--- config.mk ---
export PLATFORM = ihp-sg13g2
export DESIGN_NAME = alu_driver
export DESIGN_NICKNAME = d
export VERILOG_FILES = /design/src/rtl/alu_pkg.sv /design/src/rtl/alu_driver_sat_counter.sv /design/src/rtl/alu_driver.sv
export SDC_FILE = /design/constraint.sdc
export NUM_CORES = 1
export LEC_CHECK = 0
export BUFFER_PORTS_ARGS = -buffer_cell sg13g2_buf_2
export CAP_MARGIN = 20
export CELL_PAD_IN_SITES_DETAIL_PLACEMENT = 1
export CELL_PAD_IN_SITES_GLOBAL_PLACEMENT = 1
export CORE_ASPECT_RATIO = 1.2
export CORE_MARGIN = 20
export CORE_UTILIZATION = 40
export CTS_BUF_LIST = sg13g2_buf_8
export DETAILED_ROUTE_END_ITERATION = 16
export HOLD_SLACK_MARGIN = 0.03
export PLACE_DENSITY_LB_ADDON = 0.1
export REMOVE_ABC_BUFFERS = 1
export SLEW_MARGIN = 5
export SYNTH_ARGS = -nofsm -noshare
export SYNTH_HDL_FRONTEND = slang
export SYNTH_SLANG_ARGS = --single-unit
export TNS_END_PERCENT = 5
--- constraint.sdc ---
create_clock -name clock -period 1.6 [get_ports clock]
set_clock_uncertainty 0.15 [all_clocks]
set_input_delay 0.4 -clock clock [delete_from_list [all_inputs] [get_ports clock]]
set_output_delay 0.4 -clock clock [all_outputs]
set_load 0.01 [all_outputs]
--- src/rtl/alu_pkg.sv ---
// Shared constants and types for the ALU driver slice: opcodes, FSM states
// and a few e4m3 encodings.
package alu_pkg;

  localparam logic [3:0] ALU_OP_NOP = 4'b0000;
  localparam logic [3:0] ALU_OP_ADD = 4'b0001;
  localparam logic [3:0] ALU_OP_MUL = 4'b0010;

  localparam logic [7:0] E4M3_ZERO = 8'h00;
  localparam logic [7:0] E4M3_ONE  = 8'h38;

  typedef enum logic [1:0] {
    ST_IDLE   = 2'd0,
    ST_SETTLE = 2'd1,
    ST_WAIT   = 2'd2,
    ST_RESP   = 2'd3
  } state_e;

  // Only add and mul reach the ALU; everything else is answered with an error.
  function automatic logic op_is_legal(input logic [3:0] op);
    return (op == ALU_OP_ADD) || (op == ALU_OP_MUL);
  endfunction

endpackage

--- src/rtl/alu_driver_sat_counter.sv ---
// 8-bit clear/increment counter that saturates at LIMIT-1. The terminal flag
// is high in the LIMIT-th counted cycle, so a phase that must last LIMIT
// cycles ends on the edge where the flag is seen.
module sat_counter #(
  parameter logic [7:0] LIMIT = 8'd1
) (
  input  logic clock,
  input  logic reset,
  input  logic clr,
  input  logic inc,
  output logic last
);

  localparam logic [7:0] TERM = LIMIT - 8'd1;

  logic [7:0] cnt_q;
  logic [7:0] cnt_d;

  // Next count: clear wins over increment; hold at the terminal value.
  always_comb begin
    // NOTE: default assigned first so every path drives cnt_d; no latch is inferred.
    cnt_d = cnt_q;
    if (clr) begin
      cnt_d = 8'd0;
    end else if (inc && (cnt_q != TERM)) begin
      cnt_d = cnt_q + 8'd1;
    end
  end

  // Count register.
  always_ff @(posedge clock or posedge reset) begin
    // NOTE: flops use non-blocking assignment so every register samples pre-edge values.
    if (reset) begin
      cnt_q <= 8'd0;
    end else begin
      cnt_q <= cnt_d;
    end
  end

  assign last = (cnt_q == TERM);

endmodule

--- src/rtl/alu_driver.sv ---
// Initiator side of the ALU operand/result interface. Takes add/mul requests
// over valid/ready, settles the ALU with a NOP opcode, waits for the ALU's
// valid (bounded by a timeout) and returns the result or an error.
module alu_driver #(
  parameter int SETTLE_CYCLES  = 2,
  parameter int TIMEOUT_CYCLES = 16
) (
  input  logic       clock,
  input  logic       reset,
  input  logic       req_valid,
  output logic       req_ready,
  input  logic [7:0] req_a,
  input  logic [7:0] req_b,
  input  logic [3:0] req_op,
  output logic [7:0] alu_a,
  output logic [7:0] alu_b,
  output logic [3:0] alu_ctrl,
  input  logic [7:0] alu_y,
  input  logic       alu_valid,
  output logic       resp_valid,
  input  logic       resp_ready,
  output logic [7:0] resp_y,
  output logic       resp_err
);

  import alu_pkg::*;

  state_e     state_q,      state_d;
  logic [3:0] op_q,         op_d;
  logic [7:0] alu_a_q,      alu_a_d;
  logic [7:0] alu_b_q,      alu_b_d;
  logic [3:0] alu_ctrl_q,   alu_ctrl_d;
  logic       resp_valid_q, resp_valid_d;
  logic [7:0] resp_y_q,     resp_y_d;
  logic       resp_err_q,   resp_err_d;

  logic settle_clr, settle_inc, settle_last;
  logic wait_clr,   wait_inc,   wait_last;

  sat_counter #(.LIMIT(8'(SETTLE_CYCLES))) u_settle_cnt (
    .clock (clock),
    .reset (reset),
    .clr   (settle_clr),
    .inc   (settle_inc),
    .last  (settle_last)
  );

  sat_counter #(.LIMIT(8'(TIMEOUT_CYCLES))) u_wait_cnt (
    .clock (clock),
    .reset (reset),
    .clr   (wait_clr),
    .inc   (wait_inc),
    .last  (wait_last)
  );

  // Next-state and registered-output logic for the request/response FSM.
  always_comb begin
    state_d      = state_q;
    op_d         = op_q;
    alu_a_d      = alu_a_q;
    alu_b_d      = alu_b_q;
    alu_ctrl_d   = alu_ctrl_q;
    resp_valid_d = resp_valid_q;
    resp_y_d     = resp_y_q;
    resp_err_d   = resp_err_q;
    settle_clr   = 1'b0;
    settle_inc   = 1'b0;
    wait_clr     = 1'b0;
    wait_inc     = 1'b0;

    case (state_q)
      ST_IDLE: begin
        alu_ctrl_d = ALU_OP_NOP;
        if (req_valid) begin
          if (op_is_legal(req_op)) begin
            alu_a_d    = req_a;
            alu_b_d    = req_b;
            op_d       = req_op;
            settle_clr = 1'b1;
            state_d    = ST_SETTLE;
          end else begin
            // The ALU is left alone: operands keep their previous values.
            resp_valid_d = 1'b1;
            resp_err_d   = 1'b1;
            resp_y_d     = E4M3_ZERO;
            state_d      = ST_RESP;
          end
        end
      end

      ST_SETTLE: begin
        settle_inc = 1'b1;
        if (settle_last) begin
          alu_ctrl_d = op_q;
          wait_clr   = 1'b1;
          state_d    = ST_WAIT;
        end
      end

      ST_WAIT: begin
        wait_inc = 1'b1;
        // A valid in the final allowed cycle beats the timeout.
        if (alu_valid) begin
          resp_valid_d = 1'b1;
          resp_err_d   = 1'b0;
          resp_y_d     = alu_y;
          alu_ctrl_d   = ALU_OP_NOP;
          state_d      = ST_RESP;
        end else if (wait_last) begin
          resp_valid_d = 1'b1;
          resp_err_d   = 1'b1;
          resp_y_d     = E4M3_ZERO;
          alu_ctrl_d   = ALU_OP_NOP;
          state_d      = ST_RESP;
        end
      end

      ST_RESP: begin
        if (resp_ready) begin
          resp_valid_d = 1'b0;
          state_d      = ST_IDLE;
        end
      end

      default: begin
        state_d = ST_IDLE;
      end
    endcase
  end

  // State and output registers; reset drops any in-flight transaction.
  always_ff @(posedge clock or posedge reset) begin
    if (reset) begin
      state_q      <= ST_IDLE;
      op_q         <= ALU_OP_NOP;
      alu_a_q      <= E4M3_ZERO;
      alu_b_q      <= E4M3_ZERO;
      alu_ctrl_q   <= ALU_OP_NOP;
      resp_valid_q <= 1'b0;
      resp_y_q     <= E4M3_ZERO;
      resp_err_q   <= 1'b0;
    end else begin
      state_q      <= state_d;
      op_q         <= op_d;
      alu_a_q      <= alu_a_d;
      alu_b_q      <= alu_b_d;
      alu_ctrl_q   <= alu_ctrl_d;
      resp_valid_q <= resp_valid_d;
      resp_y_q     <= resp_y_d;
      resp_err_q   <= resp_err_d;
    end
  end

  assign req_ready  = (state_q == ST_IDLE);
  assign alu_a      = alu_a_q;
  assign alu_b      = alu_b_q;
  assign alu_ctrl   = alu_ctrl_q;
  assign resp_valid = resp_valid_q;
  assign resp_y     = resp_y_q;
  assign resp_err   = resp_err_q;

endmodule

==> run summary, run 1 <==
The height of the die was 153 um. In the layout the commonest cells are sg13g2_buf_2, sg13g2_dfrbpq_1, sg13g2_nor2_1, sg13g2_mux2_1, sg13g2_buf_1. The worst setup path is launched from a primary input.

For this run, the detailed router's first-pass iteration total came to 3. Post-route minimum period: 1.51 ns. A synthesized cell averages 20.5 um^2. Static timing analysis puts the maximum clock frequency at 0.663 GHz. Data on the critical path arrives at its endpoint at 1.41 ns. The detailed router placed 1718 vias in this run.

The slowest stage of the critical path is the sg13g2_nor4_1 cell. For the pin with the worst max-slew slack, the measured transition is 0.254 ns. The sequential cell area fraction in the yosys report came out at 0.596. The final-report hold violation count is 0. In this run the cell area of the synthesized design comes to 4270 um^2. Max-slew violation count: 0. In the routed layout, each cell is associated on average with a via count of 5.67. The highest cell delay on the worst timing path came out at 0.23 ns. The worst hold path begins at op_q[2]. In the final design database the tool counted 334 nets. Walking the worst path, the cells encountered are buf_2 -> nor4_1 -> a22oi_1 -> o21ai_1 -> and3_1 -> buf_1 -> mux2_1. The run gives 0 as the setup violation total in the final timing report. The run finished with clean final reports.

The post-route clock period utilization is 0.942, and the final HPWL from detailed placement is 6360 um. The area growth from synthesis to layout is 21.6%. The logs give 20600 um^2 for the die area and 64 for the I/O pin count. The highest fanout seen on the critical path is 4, and the Metal4 wire length is 28 um.

The total of max-cap violations is 0. Startpoint-to-endpoint class of the critical path: primary input to flop. Dividing the detail-routed wire length by the instance count gives 26.6 um.

The congestion estimate from routability-driven global placement came to 0.554. In this run the worst setup path begins at req_op[2]. The max-fanout violation count is 0.

Number of warning messages in the yosys log: 1. The first global-routing pass estimated 12800 um of wire. The relative slew slack came out at 0.899. Initial antenna violation count: 0. The tools report the reg-to-reg critical path startpoint as state_q[1].

The cell sitting at the root of the clock tree is a sg13g2_buf_8. Initial core utilization: 0.414. The count of nets left with antenna violations once routing finished came out at 0. After detailed routing, the wire length on Metal2 is 4390 um.

In this run the static leakage power is 0.325 uW. After global routing the overflow that remains totals 0. Summed over all layers, the routed wires come to 8060 um.

The most common cell after layout, fill and taps aside is sg13g2_buf_2. The number of buffers added by the clock tree synthesis step was 9; the clock slew seen by the registers of the worst setup and hold paths was 0.03 ns. Setup repair after global routing left no endpoint under its margin. Category of the worst setup path capture point: a flop. Detailed routing placed a total of 3640 um of wire on Metal3. The gate family responsible for the most delay along the worst path is simple AND/OR/NAND/NOR gates. The number of different library cells used by synthesis comes to 30. The longest clock path from root to sink contains 2 buffers. The logs give -0.0730 ns for the worst slack at placement and 10300 um^2 for the core region area.

The worst hold path belongs to the class flop to flop. The tools report the clock net sink count as 52. Power spread over the standard cell area amounts to 864 nW/um^2.

The design draws 4490 uW. The endpoint required time on the critical path came out at 1.51 ns. Clock latency on the worst-skew pair, taken at its later pin, is 0.17 ns. Across the placement rows, the number of tap cells is 0. The setup slack after layout was 0.0926 ns; the global routing usage summed across all routing layers was 0.0567. Counting flops and latches in the post-synthesis netlist gives 52. The run gives 0 as the post-CTS setup buffer count. For this run, design rule violations remaining after detail routing come to 0. The fraction of final layout cells with drive strength greater than 1 was 0.267.

The overall die width is 134 um. Synthesis produced a netlist whose cell count is 208. For the number of design-rule violations left by the first detailed-router iteration, the log shows 104. Entering global routing, the biggest net connects 9 pins. The number of hold buffers added after cts was 0; the via count of the first global-routing pass was 1968. TritonCTS built the clock tree. IR analysis of the VDD net gives a maximum drop of 3810 uV. The deepest level of the CTS H-tree was 3. The critical path contains buffers and inverters numbering 2 combined. The count of port buffers added during placement was 63.

Row generation in the floorplan step produced 29 rows. The number of gates resized after CTS was 0. 0 antenna diodes ended up in the layout.
[worst min-delay path, stage by stage, from the launching register on]
cell and delay (ns):
sg13g2_dfrbpq_1 0.17, sg13g2_inv_1 0.04, sg13g2_nor2_1 0.03
[path summary, 6_finish.rpt]
check,to,slack (ns),cells past startpoint
setup reg to reg,op_q[1],0.13,6
min in group asynchronous,alu_b[0],0.40,2
setup / recovery,op_q[1],0.09,7
hold / removal,op_q[2],0.13,2
max in group asynchronous,resp_y[3],0.60,3
hold reg to reg,op_q[2],0.13,2
[power breakdown]
part	switching [uW]	internal, uW
Combinational	535	592
Clock	315	421
Sequential	186	2440
Total	1040	3450
[per-layer routing]
| layer | vias to the layer above | GRT usage | share of wire |
|---|---|---|---|
| Metal2 | 765 | 0.138 | 0.54 |
| Metal4 | 0 | 0 | 0.0035 |
| Metal1 | 947 | - | - |
| Metal5 | - | 0 | 0 |
| Metal3 | 6 | 0.0938 | 0.45 |
[synth_stat cells]
master | n | area, um^2
sg13g2_nor4_1 | 2 | 21.8
sg13g2_or4_1 | 1 | 14.5
sg13g2_dfrbpq_1 | 52 | 2550
sg13g2_inv_1 | 12 | 65.3
sg13g2_nor2b_1 | 2 | 18.1
sg13g2_nor2_1 | 23 | 167
sg13g2_and4_1 | 1 | 14.5
sg13g2_o21ai_1 | 8 | 72.6
sg13g2_nand3b_1 | 1 | 12.7
sg13g2_nand2b_2 | 1 | 14.5
sg13g2_xor2_1 | 9 | 131
sg13g2_nand3_1 | 5 | 45.4
sg13g2_xnor2_1 | 3 | 43.5
sg13g2_and3_1 | 3 | 38.1
sg13g2_nand4_1 | 4 | 43.5
sg13g2_a21oi_1 | 10 | 90.7
sg13g2_and2_1 | 9 | 81.6
sg13g2_mux2_1 | 19 | 345
sg13g2_a221oi_1 | 3 | 43.5
sg13g2_buf_1 | 1 | 7.26
sg13g2_a21o_1 | 10 | 127
sg13g2_nor3_1 | 2 | 18.1
sg13g2_buf_8 | 2 | 47.2
sg13g2_buf_2 | 2 | 18.1
sg13g2_or2_1 | 2 | 18.1
sg13g2_a22oi_1 | 3 | 32.5
sg13g2_buf_16 | 1 | 45.4
sg13g2_nand2b_1 | 5 | 45.4
sg13g2_nor4_2 | 1 | 21.8
sg13g2_nand2_1 | 11 | 79.8
[logic make-up (layout without fill, tap and decap cells)]
kind of cell,after synthesis,count (layout),synth area share
and+or+nand+nor,73,73,0.153
DFF,52,52,0.596
AOI/OAI and AO/OA,34,34,0.0858
muxes,19,19,0.0807
buffers and inverters,18,113,0.0429
xor gates and xnor gates,12,12,0.0408
[sequential cells by signal (all words and copies together), names as in the netlist]
name,cells
resp_valid,1
u_wait_cnt.cnt_q,8
alu_ctrl,4
resp_y,8
u_settle_cnt.cnt_q,8
alu_b,8
state_q,2
op_q,4
alu_a,8
resp_err,1
[layout make-up]
type / instances / area (um^2)
flip-flops and latches: 52 / 2550
repair buffers: 88 / 806
clock inverters: 4 / 21.8
fillers: 688 / 5120
multi-input cells: 138 / 1540
clock buffers: 9 / 212
inverters: 12 / 65.3
[through the flow]
stage / hold slack, ns / setup TNS, ns / area, um^2 / util / instances
2_1_floorplan: 0.106 / -5.74 / 4150 / - / 202
3_3_place_gp: 0.118 / -1.07 / 4960 / 0.481 / 290
3_5_place_dp: 0.124 / -1.44 / 4960 / 0.481 / 290
4_1_cts: 0.133 / 0 / 5190 / 0.504 / 303
5_1_grt: 0.143 / 0 / 5190 / 0.504 / 303
6_report: 0.127 / 0 / 5190 / 0.504 / 303
Note: power is estimated with default switching activity, not from simulation.
==> run 2, diff against run 1 <==
--- a/config.mk
+++ b/config.mk
@@ -5,15 +5,15 @@
 export SDC_FILE = /design/constraint.sdc
 export NUM_CORES = 1
 export LEC_CHECK = 0
-export BUFFER_PORTS_ARGS = -buffer_cell sg13g2_buf_2
 export CAP_MARGIN = 20
 export CELL_PAD_IN_SITES_DETAIL_PLACEMENT = 1
 export CELL_PAD_IN_SITES_GLOBAL_PLACEMENT = 1
 export CORE_ASPECT_RATIO = 1.2
 export CORE_MARGIN = 20
-export CORE_UTILIZATION = 40
+export CORE_UTILIZATION = 46
 export CTS_BUF_LIST = sg13g2_buf_8
 export DETAILED_ROUTE_END_ITERATION = 16
+export DONT_BUFFER_PORTS = 1
 export HOLD_SLACK_MARGIN = 0.03
 export PLACE_DENSITY_LB_ADDON = 0.1
 export REMOVE_ABC_BUFFERS = 1
==> run 2 against run 1 <==
  * Worst setup slack improved by 0.033 ns
  * Largest power group unchanged
  * Count of clock-buffer cells in the layout did not move
  * Critical endpoint unchanged
  * Sequential cell count did not move
  * Fmax rose by 2.3%
==> run summary, run 2 (synthesis gave the netlist of run 1 again) <==
The layout-stage area growth over the synthesis result came out at 6.88% (was 21.6%). The logs give 0.547 (was 0.554) for the final RePlAce weighted congestion and 18600 um^2 (was 20600 um^2) for the die area. Startpoint-to-endpoint class of the critical path: flop to flop (was primary input to flop). For the I/O pin count, the log shows 64 (unchanged). The total area of multi-input combinational cells was 1540 um^2 (unchanged).

The tools report the final-report hold violation count as 0 (unchanged). Clock tree root driver cell: sg13g2_buf_8 (unchanged). The area occupied by registers was 2550 um^2 (unchanged); the power per cell area was 935 nW/um^2 (was 864 nW/um^2). The fraction of final layout cells with drive strength greater than 1 was 0.0714 (was 0.267); the relative slew slack was 0.897 (was 0.899).

The final hold slack was 0.135 ns (was 0.127 ns). The maximum ir drop on the vdd rail came out at 3800 uV (was 3810 uV). The tools report the category of the worst setup path capture point as a flop (unchanged).

The count of port buffers added during placement works out to 0 (was 63). The deepest level of the CTS H-tree came out at 3 (unchanged). The maximum buffer depth of the clock tree is 2 (unchanged). The actual transition at the worst max-transition pin works out to 0.259 ns (was 0.254 ns).

Setup repair after global routing left no endpoint under its margin. The run gives 0 (unchanged) as the number of hold buffers added after cts. The post-route minimum period was 1.47 ns (was 1.51 ns); the global routing usage summed across all routing layers was 0.0596 (was 0.0567). For the worst endpoint data arrival time, the log shows 1.38 ns (was 1.41 ns).

The top achievable clock speed was 0.678 GHz (was 0.663 GHz); the wire length on Metal3 was 3630 um (was 3640 um). The tools report the startpoint type of the worst setup path as a flop (was a primary input). The number of buffers added by the clock tree synthesis step came out at 9 (unchanged).

The most common cell after layout, fill and taps aside is sg13g2_dfrbpq_1 (was sg13g2_buf_2). The run gives 12100 um (was 12800 um) as the global-route wire length before repair. Highest signal layer in the routed design: Metal4 (unchanged). The leakage power figure was 0.275 uW (was 0.325 uW).

Most frequent cells in the layout: sg13g2_dfrbpq_1, sg13g2_nor2_1, sg13g2_mux2_1, sg13g2_buf_1, sg13g2_inv_1 (was sg13g2_buf_2, sg13g2_dfrbpq_1, sg13g2_nor2_1, sg13g2_mux2_1, sg13g2_buf_1). The highest fanout seen on the critical path was 7 (was 4). The tools report the Metal4 wire length as 12 um (was 28 um). The setup slack after layout came out at 0.126 ns (was 0.0926 ns).

The height of the die came out at 146 um (was 153 um). Wire length on Metal2: 4270 um (was 4390 um). For the final HPWL from detailed placement, the log shows 6430 um (was 6360 um).

The tools report the final-stage net count as 269 (was 334). The clock slew seen by the registers of the worst setup and hold paths was 0.03 ns (about the same). The ratio of routed vias to standard cells works out to 6.57 (was 5.67). The run gives 9 (unchanged) as the pin count of the biggest net entering global routing. The post-route clock period utilization came out at 0.921 (was 0.942).

The tools report the cell row count as 27 (was 29). The run gives 8920 um^2 (was 10300 um^2) as the core region area. The run gives 64 (was 104) as the number of design-rule violations left by the first detailed-router iteration. The average wire length per cell after detail routing is 33.3 um (was 26.6 um). The logs give 1563 (was 1718) for the total number of vias and 0 (unchanged) for the max-fanout violation count.

The overall die width is 128 um (was 134 um), and the cell-internal power is 3260 uW (was 3450 uW). The total wirelength of the detailed-routed design came out at 7920 um (was 8060 um). The tools report the portion of total power attributed to sequential cells as 0.646 (was 0.585). The worst slack at placement came out at -0.0195 ns (was -0.0730 ns).

TritonCTS built the clock tree. The clock group share of total power was 0.171 (was 0.164). The clock net sink count is 52 (unchanged). The run finished with clean final reports.

The total of max-cap violations was 0 (unchanged). Worst hold-check path type: flop to flop (unchanged). The run gives 560 (was 688) as the final-layout fill cell count. The tools report the number of well-tap cells placed as 0 (unchanged). First-pass detailed-route iteration total: 4 (was 3). The via count of the first global-routing pass was 1733 (was 1968). DRC violation count after routing: 0 (unchanged). The endpoint required time on the critical path came out at 1.51 ns (about the same). For the remaining global-route overflow, the log shows 0 (unchanged).

The tools report the post-cts resize count as 0 (unchanged). The switching portion of total power was 0.237 (was 0.231). The max-slew violation count was 0 (unchanged). The number of nets with antenna violations after detailed routing came out at 0 (unchanged). The tools report the initial core utilization as 0.479 (was 0.414). The tools report the power share of the combinational group as 0.183 (was 0.251).

The initial antenna violation count was 0 (unchanged); the clock latency on the worst-skew pair was 0.17 ns (about the same). For the switching power, the log shows 1010 uW (was 1040 uW). The total inserted antenna cells is 0 (unchanged), and the setup violation total in the final timing report is 0 (unchanged). The run gives 0 (unchanged) as the post-CTS setup buffer count.
-- run 2: cell count changes in the layout (fill, tap and decap cells not counted) --
cell / before / now
sg13g2_buf_1: 18 / 17
sg13g2_buf_8: 11 / 9
sg13g2_buf_2: 66 / 6
sg13g2_buf_4: 2 / 0
-- run 2: path summary, 6_finish.rpt --
| path | start | to | slack [ns] | cells after the start |
|---|---|---|---|---|
| worst max-delay path | u_wait_cnt.cnt_q[0] | op_q[1] | 0.13 | 6 |
| worst min-delay path | op_q[2] | op_q[2] | 0.13 | 2 |
| worst max register to register | u_wait_cnt.cnt_q[0] | op_q[1] | 0.13 | 6 |
| worst min register to register | op_q[2] | op_q[2] | 0.13 | 2 |
| max in group asynchronous | reset | resp_y[6] | 0.59 | 3 |
| min in group asynchronous | reset | alu_ctrl[1] | 0.34 | 1 |
-- run 2: through the flow --
step	setup TNS (ns)	area (um^2)	power, uW	instances	utilization
after floorplan	-5.74	4150	3260	202	-
after global placement	0	4330	3520	225	0.486
after detailed placement	-0.0664	4330	3570	225	0.486
after CTS	0	4570	4320	238	0.512
after global routing	0	4570	4460	238	0.512
final	0	4570	4270	238	0.512
-- run 2: power groups by stage --
| stage | clock network (uW) | registers (uW) | logic, uW |
|---|---|---|---|
| finish | 731 | 2760 | 781 |
| CTS | 750 | 2780 | 789 |
| floorplan | 0 | 2690 | 568 |
| global route | 792 | 2810 | 864 |
| global placement | 0 | 2770 | 748 |
| detailed placement | 0 | 2790 | 781 |
-- run 2: metal layers --
layer / vias up / GRT usage
Metal4: 0 / 0
Metal2: 742 / 0.144
Metal1: 817 / -
Metal5: - / 0
Metal3: 4 / 0.0990
-- run 2: layout make-up --
| type | count | area share |
|---|---|---|
| Sequential cell | 52 | 0.558 |
| Clock inverter | 4 | 0.00477 |
| Clock buffer | 9 | 0.0465 |
| Timing Repair Buffer | 23 | 0.0390 |
| Inverter | 12 | 0.0143 |
| Multi-Input combinational cell | 138 | 0.337 |
-- run 2: worst max-delay path, cell delays in order (launching register included) --
cell,delay [ns]
sg13g2_dfrbpq_1,0.23
sg13g2_and4_1,0.15
sg13g2_a21o_1,0.15
sg13g2_o21ai_1,0.12
sg13g2_and3_1,0.18
sg13g2_buf_1,0.18
sg13g2_mux2_1,0.20
==> run 3, diff against run 2 <==
--- a/config.mk
+++ b/config.mk
@@ -5,12 +5,13 @@
 export SDC_FILE = /design/constraint.sdc
 export NUM_CORES = 1
 export LEC_CHECK = 0
+export ABC_AREA = 1
 export CAP_MARGIN = 20
 export CELL_PAD_IN_SITES_DETAIL_PLACEMENT = 1
 export CELL_PAD_IN_SITES_GLOBAL_PLACEMENT = 1
 export CORE_ASPECT_RATIO = 1.2
 export CORE_MARGIN = 20
-export CORE_UTILIZATION = 46
+export CORE_UTILIZATION = 45
 export CTS_BUF_LIST = sg13g2_buf_8
 export DETAILED_ROUTE_END_ITERATION = 16
 export DONT_BUFFER_PORTS = 1
==> run 3 against run 2 <==
  * Hold slack worse by 0.0059 ns
  * Via count is 5.3% higher
  * Sequential cell count stayed put
  * Worst setup slack better by 0.11 ns
  * Routed wire length is 3.7% higher
  * Critical path depth is 2 higher
  * Largest power group unchanged
==> run summary, run 3 <==
The combined buffer and inverter count along the critical path came out at 1 (unchanged). The run gives 4210 um^2 (was 4270 um^2) as the area of the mapped netlist. The tools report the setup slack after layout as 0.238 ns (was 0.126 ns). The final-stage net count came out at 293 (was 269). The power per cell area is 552 nW/um^2 (was 935 nW/um^2). Most common cell after layout, fill and taps aside: sg13g2_dfrbpq_1 (unchanged).

Clock slew seen by the registers of the worst setup and hold paths: 0.03 ns (about the same). The gate family responsible for the most delay along the worst path was simple AND/OR/NAND/NOR gates (unchanged). The max-fanout violation count is 0 (unchanged), and the height of the die is 146 um (about the same). The via count of the first global-routing pass was 1772 (was 1733).

Most instantiated flip-flop cell in the synthesis netlist: sg13g2_dfrbpq_1 (unchanged). Number of nets with antenna violations after detailed routing: 0 (unchanged). The ratio of routed vias to standard cells is 6.28 (was 6.57). The highest fanout seen on the critical path was 8 (was 7); the number of standard cells after synthesis was 238 (was 208). Clock tree root driver cell: sg13g2_buf_8 (unchanged). The number of register bits inferred by synthesis was 52 (unchanged); the final instance count without filler cells was 262 (was 238). The core region area is 8960 um^2 (was 8920 um^2), and the cell row count is 27 (unchanged).

Wire length on Metal3: 3270 um (was 3630 um). Setup repair after global routing left no endpoint under its margin. The post-cts resize count was 0 (unchanged). The number of hold buffers added after cts came out at 0 (unchanged).

For the remaining global-route overflow, the log shows 0 (unchanged). The number of warning messages in the yosys log is 1 (unchanged). The slowest library cell on the worst path was sg13g2_dfrbpq_1 (unchanged). The portion of synthesized cell area occupied by the leading cell type is 0.605 (was 0.596), and the sequential cell area fraction in the yosys report is 0.605 (was 0.596).

The tools report the leakage power figure as 0.273 uW (was 0.275 uW). For the clock latency on the worst-skew pair, the log shows 0.18 ns (was 0.17 ns). The actual transition at the worst max-transition pin came out at 0.253 ns (was 0.259 ns). The startpoint-to-endpoint class of the critical path is flop to flop (unchanged). The global-route wire length before repair was 12700 um (was 12100 um). The worst hold-check path type was flop to flop (unchanged). The fraction of final layout cells with drive strength greater than 1 is 0.0954 (was 0.0714). The run gives 4310 um^2 (was 4330 um^2) as the post-place instance area. The highest cell delay on the worst timing path came out at 0.23 ns (about the same). The total inserted antenna cells is 0 (unchanged), and the DRC violation count after routing is 0 (unchanged).

The layout-stage area growth over the synthesis result is 7.88% (was 6.88%), and the setup TNS after final layout is 0 ns (unchanged). For the initial core utilization, the log shows 0.470 (was 0.479). The total number of vias is 1646 (was 1563). The tools report the final-layout fill cell count as 591 (was 560). For the global routing usage summed across all routing layers, the log shows 0.0634 (was 0.0596). The run gives 0 (unchanged) as the final-report hold violation count. The largest area contributor in the netlist was sg13g2_dfrbpq_1 (unchanged). The run gives 8210 um (was 7920 um) as the total wirelength of the detailed-routed design. The max-slew violation count is 0 (unchanged), and the relative slew slack is 0.899 (was 0.897). The deepest level of the CTS H-tree was 3 (unchanged); the number of buffers added by the clock tree synthesis step was 9 (unchanged). Post-route minimum period: 1.36 ns (was 1.47 ns). The post-route clock period utilization works out to 0.851 (was 0.921). The number of well-tap cells placed is 0 (unchanged), and the maximum ir drop on the vdd rail is 6360 uV (was 3800 uV). The logs give 1.49 ns (was 1.51 ns) for the endpoint required time on the critical path and 0 (unchanged) for the total of max-cap violations. The pin count of the biggest net entering global routing was 9 (unchanged); the final HPWL from detailed placement was 6750 um (was 6430 um). The final RePlAce weighted congestion is 0.539 (was 0.547), and the total area of multi-input combinational cells is 1440 um^2 (was 1540 um^2). The tools report the die area as 18700 um^2 (was 18600 um^2).

For the post-CTS setup buffer count, the log shows 0 (unchanged). The final non-filler cell area is 4550 um^2 (was 4570 um^2), and the clock net sink count is 52 (unchanged). The core occupancy in the finished layout was 0.507 (was 0.512). Area contributors post-synth: sg13g2_dfrbpq_1, sg13g2_nand2_1, sg13g2_mux2_1 (was sg13g2_dfrbpq_1, sg13g2_mux2_1, sg13g2_nor2_1). The average instance area after synthesis is 17.7 um^2 (was 20.5 um^2), and the count of port buffers added during placement is 0 (unchanged). The startpoint type of the worst setup path was a flop (unchanged). For the initial antenna violation count, the log shows 0 (unchanged).

The run finished with clean final reports. Most common library cells after synthesis: sg13g2_dfrbpq_1, sg13g2_nand2_1, sg13g2_inv_1 (was sg13g2_dfrbpq_1, sg13g2_nor2_1, sg13g2_mux2_1). The first-pass detailed-route iteration total is 4 (unchanged), and the average wire length per cell after detail routing is 31.3 um (was 33.3 um).

The top achievable clock speed was 0.734 GHz (was 0.678 GHz); the I/O pin count was 64 (unchanged). Wire length on Metal2: 4910 um (was 4270 um). TritonCTS built the clock tree.

Most frequent cells in the layout: sg13g2_dfrbpq_1, sg13g2_nand2_1, sg13g2_inv_1, sg13g2_nor2_1, sg13g2_o21ai_1 (was sg13g2_dfrbpq_1, sg13g2_nor2_1, sg13g2_mux2_1, sg13g2_buf_1, sg13g2_inv_1). The overall die width was 128 um (about the same); the number of design-rule violations left by the first detailed-router iteration was 57 (was 64). The worst slack at placement came out at 0.182 ns (was -0.0195 ns). The most frequent cell after synthesis is sg13g2_dfrbpq_1 (unchanged).

The worst endpoint data arrival time came out at 1.25 ns (was 1.38 ns). The logs give 29 um (was 12 um) for the Metal4 wire length and 2 (unchanged) for the maximum buffer depth of the clock tree. Critical path cell sequence: nor2_2 -> nand2_1 -> nor2_2 -> nor2_1 -> nand3_1 -> buf_1 -> nand2_1 -> o21ai_1 (was and4_1 -> a21o_1 -> o21ai_1 -> and3_1 -> buf_1 -> mux2_1).

The setup violation total in the final timing report came out at 0 (unchanged). Category of the worst setup path capture point: a flop (unchanged). For the placed instance count, the log shows 249 (was 225). The number of different library cells in the post-synthesis netlist was 22 (was 30); the area occupied by registers was 2550 um^2 (unchanged).
==> run 3: changes by cell type after synthesis, sizes merged, moves of 4 or more <==
| cell | before | now |
|---|---|---|
| a21o | 10 | 0 |
| inv | 12 | 32 |
| o21ai | 8 | 19 |
| and2 | 9 | 0 |
| nand3 | 5 | 12 |
| nand2 | 11 | 47 |
| nor2b | 2 | 6 |
| xor2 | 9 | 0 |
==> run 3: per-layer routing <==
metal   part of all wire  global-route usage  vias to the layer above
Metal5                 0                   0                        -
Metal4            0.0035                   0                        0
Metal3              0.40              0.0904                        6
Metal2              0.60               0.172                      781
Metal1                 -                   -                      859
==> run 3: cells by family (layout without fill, tap and decap cells) <==
logic type             Yosys count  in the layout  share of synthesized area
multiplexers                    16             16                     0.0689
XOR/XNOR                         4              4                     0.0138
AND/OR/NAND/NOR                101            101                      0.195
buffers and inverters           36             60                     0.0547
AO/OA/AOI/OAI                   29             29                     0.0629
flip-flops                      52             52                      0.605
==> run 3: final timing paths <==
check / from / to / slack (ns) / cells past startpoint
setup / recovery: state_q[1] / resp_y[1] / 0.24 / 8
hold / removal: op_q[3] / op_q[3] / 0.13 / 1
hold reg to reg: op_q[3] / op_q[3] / 0.13 / 1
max in group asynchronous: reset / u_settle_cnt.cnt_q[5] / 0.62 / 2
setup reg to reg: state_q[1] / resp_y[1] / 0.24 / 8
min in group asynchronous: reset / alu_a[2] / 0.38 / 1
==> run 3: cell type report <==
class | instances | area share
multi-input cells | 150 | 0.316
inverters | 32 | 0.0403
clock buffers | 9 | 0.0467
clock inverters | 4 | 0.00479
repair buffers | 15 | 0.0319
flip-flops and latches | 52 | 0.560
==> run 3: through the flow <==
stage          hold slack [ns]  power [uW]
6_report                 0.129        2510
5_1_grt                  0.141        2570
4_1_cts                  0.132        2520
3_5_place_dp             0.127        1780
3_3_place_gp             0.124        1780
2_1_floorplan            0.107        1770
==> run 3: power breakdown <==
| part | total, uW | internal [uW] | switching, uW |
|---|---|---|---|
| sequential | 1740 | 1740 | 0 |
| combinational | 30.0 | 8.80 | 21.2 |
| clock | 744 | 422 | 322 |
| total | 2510 | 2170 | 343 |
